### config.mk
export PLATFORM = asap7
export DESIGN_NAME = alu_share_arbiter
export DESIGN_NICKNAME = d
export VERILOG_FILES = /design/src/rtl/alu_share_arbiter.sv
export SDC_FILE = /design/constraint.sdc
export NUM_CORES = 1
export LEC_CHECK = 0
export ABC_CLOCK_PERIOD_IN_PS = 300
export BUFFER_PORTS_ARGS = -buffer_cell BUFx2_ASAP7_75t_R
export CORE_MARGIN = 1
export CORE_UTILIZATION = 35
export CORNER = TC
export CTS_CLUSTER_SIZE = 24
export DETAILED_ROUTE_END_ITERATION = 10
export PLACE_DENSITY = 0.6
export SLEW_MARGIN = 10
export SYNTH_ARGS = -nofsm -noshare
export SYNTH_HDL_FRONTEND = slang
export SYNTH_SLANG_ARGS = --single-unit
### constraint.sdc
# times in ps, capacitances in fF
create_clock -name clk -period 300 [get_ports clk]
set_input_delay 60 -clock clk [delete_from_list [all_inputs] [get_ports clk]]
set_output_delay 60 -clock clk [all_outputs]
set_load 1 [all_outputs]
### src/rtl/alu_share_arbiter.sv
// alu_share_arbiter: two requesters share one registered ALU.
// Round-robin grant, one transaction in flight, response held until taken.
// Optional build macro ALU_ARB_OPCHECK_EN: opcodes above SUB bypass the ALU
// and return an error response one cycle after accept.
module alu_share_arbiter #(
    parameter int WIDTH = 32
) (
    input  logic             clk,
    input  logic             rst,
    input  logic             req0_valid,
    input  logic [3:0]       req0_op,
    input  logic [WIDTH-1:0] req0_a,
    input  logic [WIDTH-1:0] req0_b,
    output logic             req0_ready,
    input  logic             req1_valid,
    input  logic [3:0]       req1_op,
    input  logic [WIDTH-1:0] req1_a,
    input  logic [WIDTH-1:0] req1_b,
    output logic             req1_ready,
    output logic             rsp_valid,
    input  logic             rsp_ready,
    output logic             rsp_id,
    output logic [WIDTH-1:0] rsp_result,
    output logic             rsp_zero,
    output logic             rsp_err,
    output logic [3:0]       alu_op,
    output logic [WIDTH-1:0] alu_in1,
    output logic [WIDTH-1:0] alu_in2,
    input  logic [WIDTH-1:0] alu_out,
    input  logic             alu_zero
);

    typedef enum logic [1:0] {
        ST_IDLE = 2'd0,
        ST_EXEC = 2'd1,
        ST_WAIT = 2'd2,
        ST_RESP = 2'd3
    } state_t;

    state_t           state_q, state_d;
    logic             last_grant_q;
    logic             rsp_id_q;
    logic [WIDTH-1:0] rsp_result_q;
    logic             rsp_zero_q;
    logic [3:0]       alu_op_q;
    logic [WIDTH-1:0] alu_in1_q;
    logic [WIDTH-1:0] alu_in2_q;

    logic             grant;
    logic             any_valid;
    logic             accept;
    logic             op_illegal;
    logic [3:0]       sel_op;
    logic [WIDTH-1:0] sel_a;
    logic [WIDTH-1:0] sel_b;

    // Round-robin grant and selection of the granted requester's operands
    always_comb begin
        grant = 1'b0;
        if (req0_valid && req1_valid) begin
            grant = ~last_grant_q;
        end else if (req1_valid) begin
            grant = 1'b1;
        end
        any_valid = req0_valid | req1_valid;
        accept    = (state_q == ST_IDLE) && any_valid;
        sel_op    = grant ? req1_op : req0_op;
        sel_a     = grant ? req1_a  : req0_a;
        sel_b     = grant ? req1_b  : req0_b;
`ifdef ALU_ARB_OPCHECK_EN
        op_illegal = (sel_op > 4'd3);
`else
        op_illegal = 1'b0;
`endif
    end

    // FSM state register
    always_ff @(posedge clk) begin
        if (rst) begin
            state_q <= ST_IDLE;
        end else begin
            state_q <= state_d;
        end
    end

    // FSM next state, handshake outputs
    always_comb begin
        state_d    = state_q;
        req0_ready = 1'b0;
        req1_ready = 1'b0;
        rsp_valid  = 1'b0;
        case (state_q)
            ST_IDLE: begin
                if (any_valid) begin
                    req0_ready = ~grant;
                    req1_ready = grant;
                    state_d    = op_illegal ? ST_RESP : ST_EXEC;
                end
            end
            ST_EXEC: state_d = ST_WAIT;
            ST_WAIT: state_d = ST_RESP;
            ST_RESP: begin
                rsp_valid = 1'b1;
                if (rsp_ready) begin
                    state_d = ST_IDLE;
                end
            end
            default: state_d = ST_IDLE;
        endcase
    end

    // Operand latch and response capture. The latched operands are the ALU
    // drive registers themselves, so the ALU sees them during EXEC and its
    // registered result is ready to capture in WAIT. They only change on a
    // legal accept, so they hold steady through IDLE.
    always_ff @(posedge clk) begin
        if (rst) begin
            last_grant_q <= 1'b1;
            rsp_id_q     <= 1'b0;
            rsp_result_q <= '0;
            rsp_zero_q   <= 1'b0;
            alu_op_q     <= 4'd0;
            alu_in1_q    <= '0;
            alu_in2_q    <= '0;
        end else begin
            if (accept) begin
                last_grant_q <= grant;
                rsp_id_q     <= grant;
                if (op_illegal) begin
                    rsp_result_q <= '0;
                    rsp_zero_q   <= 1'b0;
                end else begin
                    alu_op_q  <= sel_op;
                    alu_in1_q <= sel_a;
                    alu_in2_q <= sel_b;
                end
            end
            if (state_q == ST_WAIT) begin
                rsp_result_q <= alu_out;
                rsp_zero_q   <= alu_zero;
            end
        end
    end

`ifdef ALU_ARB_OPCHECK_EN
    logic rsp_err_q;

    // Error flag: set on an illegal-opcode accept, cleared on a legal one
    always_ff @(posedge clk) begin
        if (rst) begin
            rsp_err_q <= 1'b0;
        end else if (accept) begin
            rsp_err_q <= op_illegal;
        end
    end

    assign rsp_err = rsp_err_q;
`else
    assign rsp_err = 1'b0;
`endif

    assign rsp_id     = rsp_id_q;
    assign rsp_result = rsp_result_q;
    assign rsp_zero   = rsp_zero_q;
    assign alu_op     = alu_op_q;
    assign alu_in1    = alu_in1_q;
    assign alu_in2    = alu_in2_q;

endmodule

==> impl_metrics.ini, run 1 <==
[outcome]
outcome = completed

[floorplanning]
die_width_um = 18.1
initial_utilization_pct = 35.4
die_area_um2 = 327
core_area_um2 = 255
io_pins = 280
num_rows = 59
die_h_um = 18.1

[cells_and_area]
antenna_cells = 0
final-seq-area_um2 = 30.7
final_common_cell = BUFx2
drive_gt1_share_pct = 61.7
nNetsFinal = 1064
most-common-layout-cells = BUFx2, INVx1, OA211x2, DFFHQNx1
fin_cells = 1013
syn2layout_area_growth_pct = 25.1
fill_cells = 1324
fin_area_um2 = 113
multi_input_area_um2 = 47.6

[sta]
finClkSkew_ps = 5.88
setup_violations = 0
hold_viol_final = 0
max_freq_mhz = 3400
worst_pin_slew_ps = 153
final_max_slew_viol_count = 0
rsz0062_at_grt = true
finalWorstSetupSlack_ps = 6.06
whs_ps = 16.2
max-slew-margin-rel_pct = 52.1
finalCriticalPeriod_ps = 294
finalCritPeriodShare_pct = 98.0

[hold_path]
hold_class = input pin to register
holdPathStages = 2
min_to = last_grant_q$_SDFFE_PP1P_
min_from = rst

[cts]
cts_buffers = 9
clock-sinks = 105
clock_path_buffers = 2
clk_pin_slew_ps = 34
cts-htree-levels = 3
tritoncts = built
clk_latency_ps = 69
root_buffer = BUFx4

[detailed_routing]
wl_per_cell_um = 2.58
antenna_left = 0
remaining_drc_errors = 0
wl_m3_um = 1110
drt-m2-wl_um = 951
drt_first_iter_violations = 142
vias = 7441
wl_m4_um = 390
routed_wl_um = 2610
viasPerCell = 7.35
first_pass_iters = 4

[pwr]
ir_drop_mv = 3.19
pwr_density_cell_mw_per_mm2 = 9940
total_power_mw = 1.12
leakage_nw = 99.9

[worst_setup_path]
r2r_slack_ps = 10
timing.rr.start = state_q[1]$_SDFFE_PP0P_
startpoint = state_q[0]$_SDFFE_PP0P_
required_ps = 240
rr_worst_depth = 4
end_kind = output port
cp_max_fo = 21
critPathLaunchType = register
r2r_end = alu_in2[4]$_SDFFE_PP0P_
worstPathArrival_ps = 234
crit_type = register to output port

[flow_run]
maxCapViolCount = 0

[synthesis]
seq_area_frac_synth_pct = 33.9
synth_area_um2 = 90.4
synth.avg_cell_area_um2 = 0.139
synth-warning-count = 1
ys_ff_latch = 105
syn_inst = 650
syn_nets = 824
ys_types = 20

[global_route]
grt_first_pass_wirelength_um = 3780
grt_pass1_vias = 6939
groute.usage.overall_pct = 9.25
grt_max_degree = 72
grt.overflow.total = 0

[placed_design]
hpwlAfterDp_um = 1770
pre_cts_slack_ps = 40.0
gp_congestion = 0.552
dpl-instance-area_um2 = 109
dp_cells = 987
portBuffers = 278
-- sequential cells by signal, indices dropped and copies added, names as in the netlist --
signal / count
state_q: 2
last_grant_q: 1
alu_op: 4
rsp_id: 1
rsp_zero: 1
alu_in1: 32
alu_in2: 32
rsp_result: 32
-- critical path, cell delays in order, from the launching register on --
cell      delay (ps)
DFFHQNx2          75
BUFx6f            32
AND4x1            34
BUFx3             20
-- synthesized netlist by cell type (all sizes together) --
| cell | n | area share (%) |
|---|---|---|
| INV | 107 | 5.2 |
| DFFHQN | 105 | 34 |
| OA211 | 103 | 13 |
| BUF | 83 | 8.4 |
| NOR2 | 71 | 9.4 |
| AND5 | 68 | 8.8 |
| OA31 | 68 | 16 |
| OR3 | 35 | 3.4 |
| OA21 | 5 | 0.56 |
| AND2 | 1 | 0.097 |
| AND3 | 1 | 0.23 |
| AND4 | 1 | 0.11 |
| NAND2 | 1 | 0.16 |
| TIELO | 1 | 0.048 |
-- cell families after synthesis --
family / after synthesis / synth area share (%)
buf+inv: 190 / 13.6
simple gates: 178 / 22.2
compound gates: 176 / 30.3
flops: 105 / 33.9
other cells: 1 / 0.0484
-- metrics by stage --
| step | setup TNS, ps | utilization (%) |
|---|---|---|
| floorplan | 0 | - |
| global placement | 0 | 42.8 |
| detailed placement | 0 | 42.8 |
| CTS | 0 | 44.1 |
| global route | -4.41 | 44.3 |
| finish | 0 | 44.3 |
-- report_power, final --
group	total [mW]	leakage [nW]	switching, mW	internal [mW]
combinational	0.355	73.5	0.175	0.180
sequential	0.502	23.7	0.0302	0.472
clock	0.267	2.67	0.152	0.115
total	1.12	99.9	0.357	0.767
-- repair_timing --
item                       CTS  global route
pin swaps                    3             1
hold buffers                 0             0
setup buffers                4             2
gates cloned                 2             2
setup endpoints to repair    3             2
gates resized for setup     13             2
-- per-layer routing --
layer  vias to the layer above  global-route usage (%)
M1                        2832                       -
M2                        3890                    21.1
M3                         555                    15.9
M4                         160                    5.12
M5                           4                    3.75
M6                           0                       0
M7                           -                       0
-- layout make-up --
| class | instances | share of cell area [%] |
|---|---|---|
| Timing Repair Buffer | 311 | 21.8 |
| Sequential cell | 105 | 27.1 |
| Clock buffer | 12 | 1.48 |
| Tap cell | 118 | 3.04 |
| Clock inverter | 4 | 0.322 |
| Multi-Input combinational cell | 355 | 42.1 |
| Tie cell | 1 | 0.0387 |
| Inverter | 107 | 4.18 |
-- worst max path at each step --
stage                                     to  depth (start not counted)
floorplan           alu_in1[26]$_SDFFE_PP0P_                          6
global placement                  req0_ready                          3
detailed placement                req0_ready                          3
CTS                               req0_ready                          3
global route                      req0_ready                          3
finish                            req0_ready                          3
(Power assumes the default switching activity.)
==> run 2: changes to the inputs <==
REMOVE_ABC_BUFFERS = 1   (was default)
==> impl_metrics.ini, run 2 (synthesized netlist as in run 1, its figures left out) <==
[sta]
finalWorstSetupSlack_ps = -0.555
worst_pin_slew_ps = 122
finClkSkew_ps = 3.46
final_max_slew_viol_count = 0
max-slew-margin-rel_pct = 61.9
setup_violations = 1
whs_ps = 22.6
rsz0062_at_grt = true
finalCriticalPeriod_ps = 301
hold_viol_final = 0
max_freq_mhz = 3330
finalCritPeriodShare_pct = 100

[worst_setup_path]
crit_type = register to output port
critPathLaunchType = register
worstPathArrival_ps = 241
required_ps = 240
cp_max_fo = 5
rr_worst_depth = 6
timing.rr.start = state_q[1]$_SDFFE_PP0P_
end_kind = output port
r2r_end = alu_in1[19]$_SDFFE_PP0P_
r2r_slack_ps = 14

[cts]
clock_path_buffers = 2
cts-htree-levels = 3
root_buffer = BUFx4
cts_buffers = 9
cts_hold_buffers = 0
clock-sinks = 105
clk_pin_slew_ps = 30
clk_latency_ps = 66
tritoncts = built

[placed_design]
hpwlAfterDp_um = 1790
dp_cells = 989
dpl-instance-area_um2 = 110
portBuffers = 278
gp_congestion = 0.558

[cells_and_area]
final_common_cell = BUFx2
antenna_cells = 0
nNetsFinal = 1067
syn2layout_area_growth_pct = 25.0
drive_gt1_share_pct = 61.8
fin_area_um2 = 113
fin_cells = 1015
most-common-layout-cells = BUFx2, INVx1, OA211x2, DFFHQNx1
fill_cells = 1330

[flow_run]
maxCapViolCount = 0

[pwr]
ir_drop_mv = 2.84
leakage_nw = 100
pwr_density_cell_mw_per_mm2 = 9620

[floorplanning]
die_area_um2 = 327
io_pins = 280
core_area_um2 = 255
die_h_um = 18.1
die_width_um = 18.1
num_rows = 59
initial_utilization_pct = 35.4

[detailed_routing]
wl_m3_um = 1100
drt_first_iter_violations = 144
wl_per_cell_um = 2.55
remaining_drc_errors = 0
antenna_left = 0
vias = 7356
routed_wl_um = 2590
wl_m4_um = 427
first_pass_iters = 4
viasPerCell = 7.25
drt-m2-wl_um = 945

[global_route]
grt_max_degree = 65
grt_pass1_vias = 7216
grt.overflow.total = 0
groute.usage.overall_pct = 9.36
grt_first_pass_wirelength_um = 3850

[hold_path]
holdPathStages = 2
min_from = rst
min_to = last_grant_q$_SDFFE_PP1P_
hold_class = input pin to register

[outcome]
violations = setup timing
outcome = finished, violations left
==> run 2: area by class of cell <==
cell class              count  area [µm²]  share of cell area [%]
repair buffers            314        25.0                    22.1
flip-flops and latches    105        30.7                    27.1
clock inverters             3       0.292                   0.258
clock buffers              12        1.31                    1.16
multi-input cells         355        47.6                    42.1
well taps                 118        3.44                    3.04
tie cells                   1      0.0437                  0.0387
inverters                 107        4.72                    4.18
==> run 2: power by group <==
part	internal (mW)	total, mW	leakage (nW)	switching (mW)
Sequential	0.472	0.501	23.7	0.0296
Combinational	0.181	0.355	74.4	0.174
Clock	0.0839	0.231	1.94	0.147
Total	0.736	1.09	100	0.351
==> run 2: timing repair <==
action                                  in CTS  in global routing
resized for setup                           14                  2
cloned                                       3                  0
setup buffers                                5                  3
endpoints found under the setup margin       3                  3
pin swaps                                    2                  0
==> run 2: worst max-delay path, stage by stage, from the launching register on <==
cell	delay [ps]
DFFHQNx2	78
BUFx3	28
AND3x4	25
OA21x2	21
BUFx3	21
==> run 2: how the worst max path moves through the flow <==
| stage | from | to | slack [ps] |
|---|---|---|---|
| 6_report | state_q[0]$_SDFFE_PP0P_ | req1_ready | -0.6 |
| 5_1_grt | state_q[0]$_SDFFE_PP0P_ | req1_ready | -11 |
| 4_1_cts | state_q[1]$_SDFFE_PP0P_ | rsp_valid | -2 |
| 3_5_place_dp | req1_valid | alu_in2[13]$_SDFFE_PP0P_ | 36 |
| 3_3_place_gp | req1_valid | alu_in2[24]$_SDFFE_PP0P_ | 38 |
| 2_1_floorplan | state_q[1]$_SDFFE_PP0P_ | alu_in1[15]$_SDFFE_PP0P_ | -375 |
==> run 2: per-stage QoR <==
stage	util [%]	setup WS [ps]	setup TNS [ps]	power [mW]
floorplan	-	-375	-31649	0.734
global placement	42.9	37.8	0	0.860
detailed placement	42.9	36.4	0	0.860
CTS	44.1	-2.41	-2.41	1.09
global route	44.3	-10.9	-21.8	1.12
finish	44.3	-0.555	-0.555	1.09
==> run 2: metal layers <==
metal	GRT usage, %	share of wire, %
M4	6.52	16
M5	3.00	4.6
M3	16.5	42
M6	0	0
M2	20.4	36
M7	0	0
==> run 3: changes to the inputs <==
GPL_TIMING_DRIVEN = 0   (was default)
==> impl_metrics.ini, run 3 (synthesized netlist as in run 1, its figures left out) <==
[detailed_routing]
routed_wl_um = 2730
first_pass_iters = 4
antenna_left = 0
viasPerCell = 7.39
drt_first_iter_violations = 180
vias = 7529
drt-m2-wl_um = 1000
wl_per_cell_um = 2.68
wl_m4_um = 437
remaining_drc_errors = 0
wl_m3_um = 1160

[floorplanning]
io_pins = 280
num_rows = 59
die_width_um = 18.1
core_area_um2 = 255
initial_utilization_pct = 35.4
die_area_um2 = 327
die_h_um = 18.1

[global_route]
grt_first_pass_wirelength_um = 3960
grt_max_degree = 73
grt_pass1_vias = 6989
groute.usage.overall_pct = 9.74
grt.overflow.total = 0

[cells_and_area]
final-seq-area_um2 = 30.7
fill_cells = 1304
multi_input_area_um2 = 47.8
antenna_cells = 0
final_common_cell = BUFx2
fin_area_um2 = 116
most-common-layout-cells = BUFx2, INVx1, OA211x2, DFFHQNx1
drive_gt1_share_pct = 61.9
syn2layout_area_growth_pct = 28.5
nNetsFinal = 1070

[worst_setup_path]
required_ps = 240
r2r_end = alu_in2[31]$_SDFFE_PP0P_
rr_worst_depth = 7
timing.rr.start = last_grant_q$_SDFFE_PP1P_
cp_max_fo = 2
crit_type = register to output port
endpoint = req0_ready
critPathLaunchType = register
end_kind = output port
worstPathArrival_ps = 258
startpoint = last_grant_q$_SDFFE_PP1P_
r2r_slack_ps = 9

[placed_design]
dpl-instance-area_um2 = 111
gp_congestion = 0.549
hpwlAfterDp_um = 1760
portBuffers = 278

[sta]
max_freq_mhz = 3140
finClkSkew_ps = 5.86
max-slew-margin-rel_pct = 34.5
final_max_slew_viol_count = 0
whs_ps = 15.8
hold_viol_final = 0
finalCritPeriodShare_pct = 106
setup_violations = 2
rsz0062_at_grt = true
worst_pin_slew_ps = 210
finalCriticalPeriod_ps = 318
finalWorstSetupSlack_ps = -18.2

[flow_run]
maxCapViolCount = 0

[cts]
root_buffer = BUFx4
cts_hold_buffers = 0
clk_pin_slew_ps = 34
clk_latency_ps = 69
tritoncts = built
cts_buffers = 9
clock_path_buffers = 2
clock-sinks = 105
cts-htree-levels = 3

[hold_path]
hold_class = input pin to register
min_from = rst

[pwr]
p_clk_share_pct = 21.4
combPwrFrac_pct = 34.2
p_sw_share_pct = 32.5
internal-power_uw = 761
pwr_density_cell_mw_per_mm2 = 9700
power.net_switching_uw = 366
p_seq_share_pct = 44.4
leakage_nw = 106
ir_drop_mv = 2.74

[outcome]
violations = setup timing
outcome = finished, violations left
run 3: area by class of cell:
| cell class | instances | area share (%) |
|---|---|---|
| multi-input combinational | 357 | 41.1 |
| sequential | 105 | 26.4 |
| timing repair buffer | 314 | 23.5 |
| inverter | 107 | 4.22 |
| tap | 118 | 2.96 |
| clock buffer | 12 | 1.13 |
| clock inverter | 4 | 0.527 |
| timing repair inverter | 1 | 0.100 |
| tie | 1 | 0.0377 |
run 3: per-layer routing:
layer  track usage (%)  part of all wire, %  up-vias
M7                   0                    0        -
M6                   0                    0        0
M5                3.26                  4.8        0
M4                6.38                   16      139
M3                17.3                   42      572
M2                21.3                   37     3971
M1                   -                    -     2847
run 3: critical path, stage by stage, from the launching register on:
cell and delay (ps):
DFFHQNx2 73, BUFx16f 28, NAND2x2 14, BUFx16f 23
AND4x1 30, BUFx3 19
run 3: how the worst min path moves through the flow:
stage                                  endpoint  slack (ps)  depth (start not counted)
finish                last_grant_q$_SDFFE_PP1P_          16                          2
global route          last_grant_q$_SDFFE_PP1P_          11                          2
CTS                   last_grant_q$_SDFFE_PP1P_          14                          2
detailed placement  rsp_result[15]$_SDFFE_PP0P_          75                          2
global placement    rsp_result[17]$_SDFFE_PP0P_          76                          2
floorplan             last_grant_q$_SDFFE_PP1P_          74                          1
run 3: power by group through the flow:
stage	clock (mW)	combinational (mW)	sequential [mW]
after floorplan	0	0.198	0.536
after global placement	0	0.311	0.548
after detailed placement	0	0.357	0.526
after CTS	0.245	0.383	0.500
after global routing	0.257	0.404	0.502
final	0.242	0.386	0.500
run 3: what timing repair did:
action / in CTS / in global routing
resized for setup: 12 / 9
gates cloned: 5 / 1
setup endpoints to repair: 107 / 46
pin swaps: 3 / 2
setup buffers: 14 / 5
run 3: metrics by stage:
| step | worst slack, ps | power (mW) | util (%) | instances | setup TNS (ps) |
|---|---|---|---|---|---|
| global placement | -545 | 0.859 | 41.7 | 963 | -49540 |
| global route | -27.3 | 1.16 | 45.5 | 1019 | -51.2 |
| finish | -18.2 | 1.13 | 45.5 | 1019 | -32.3 |
| detailed placement | -160 | 0.883 | 43.6 | 979 | -10219 |
| CTS | -18.5 | 1.13 | 45.3 | 1014 | -31.5 |
| floorplan | -375 | 0.734 | - | 567 | -31649 |
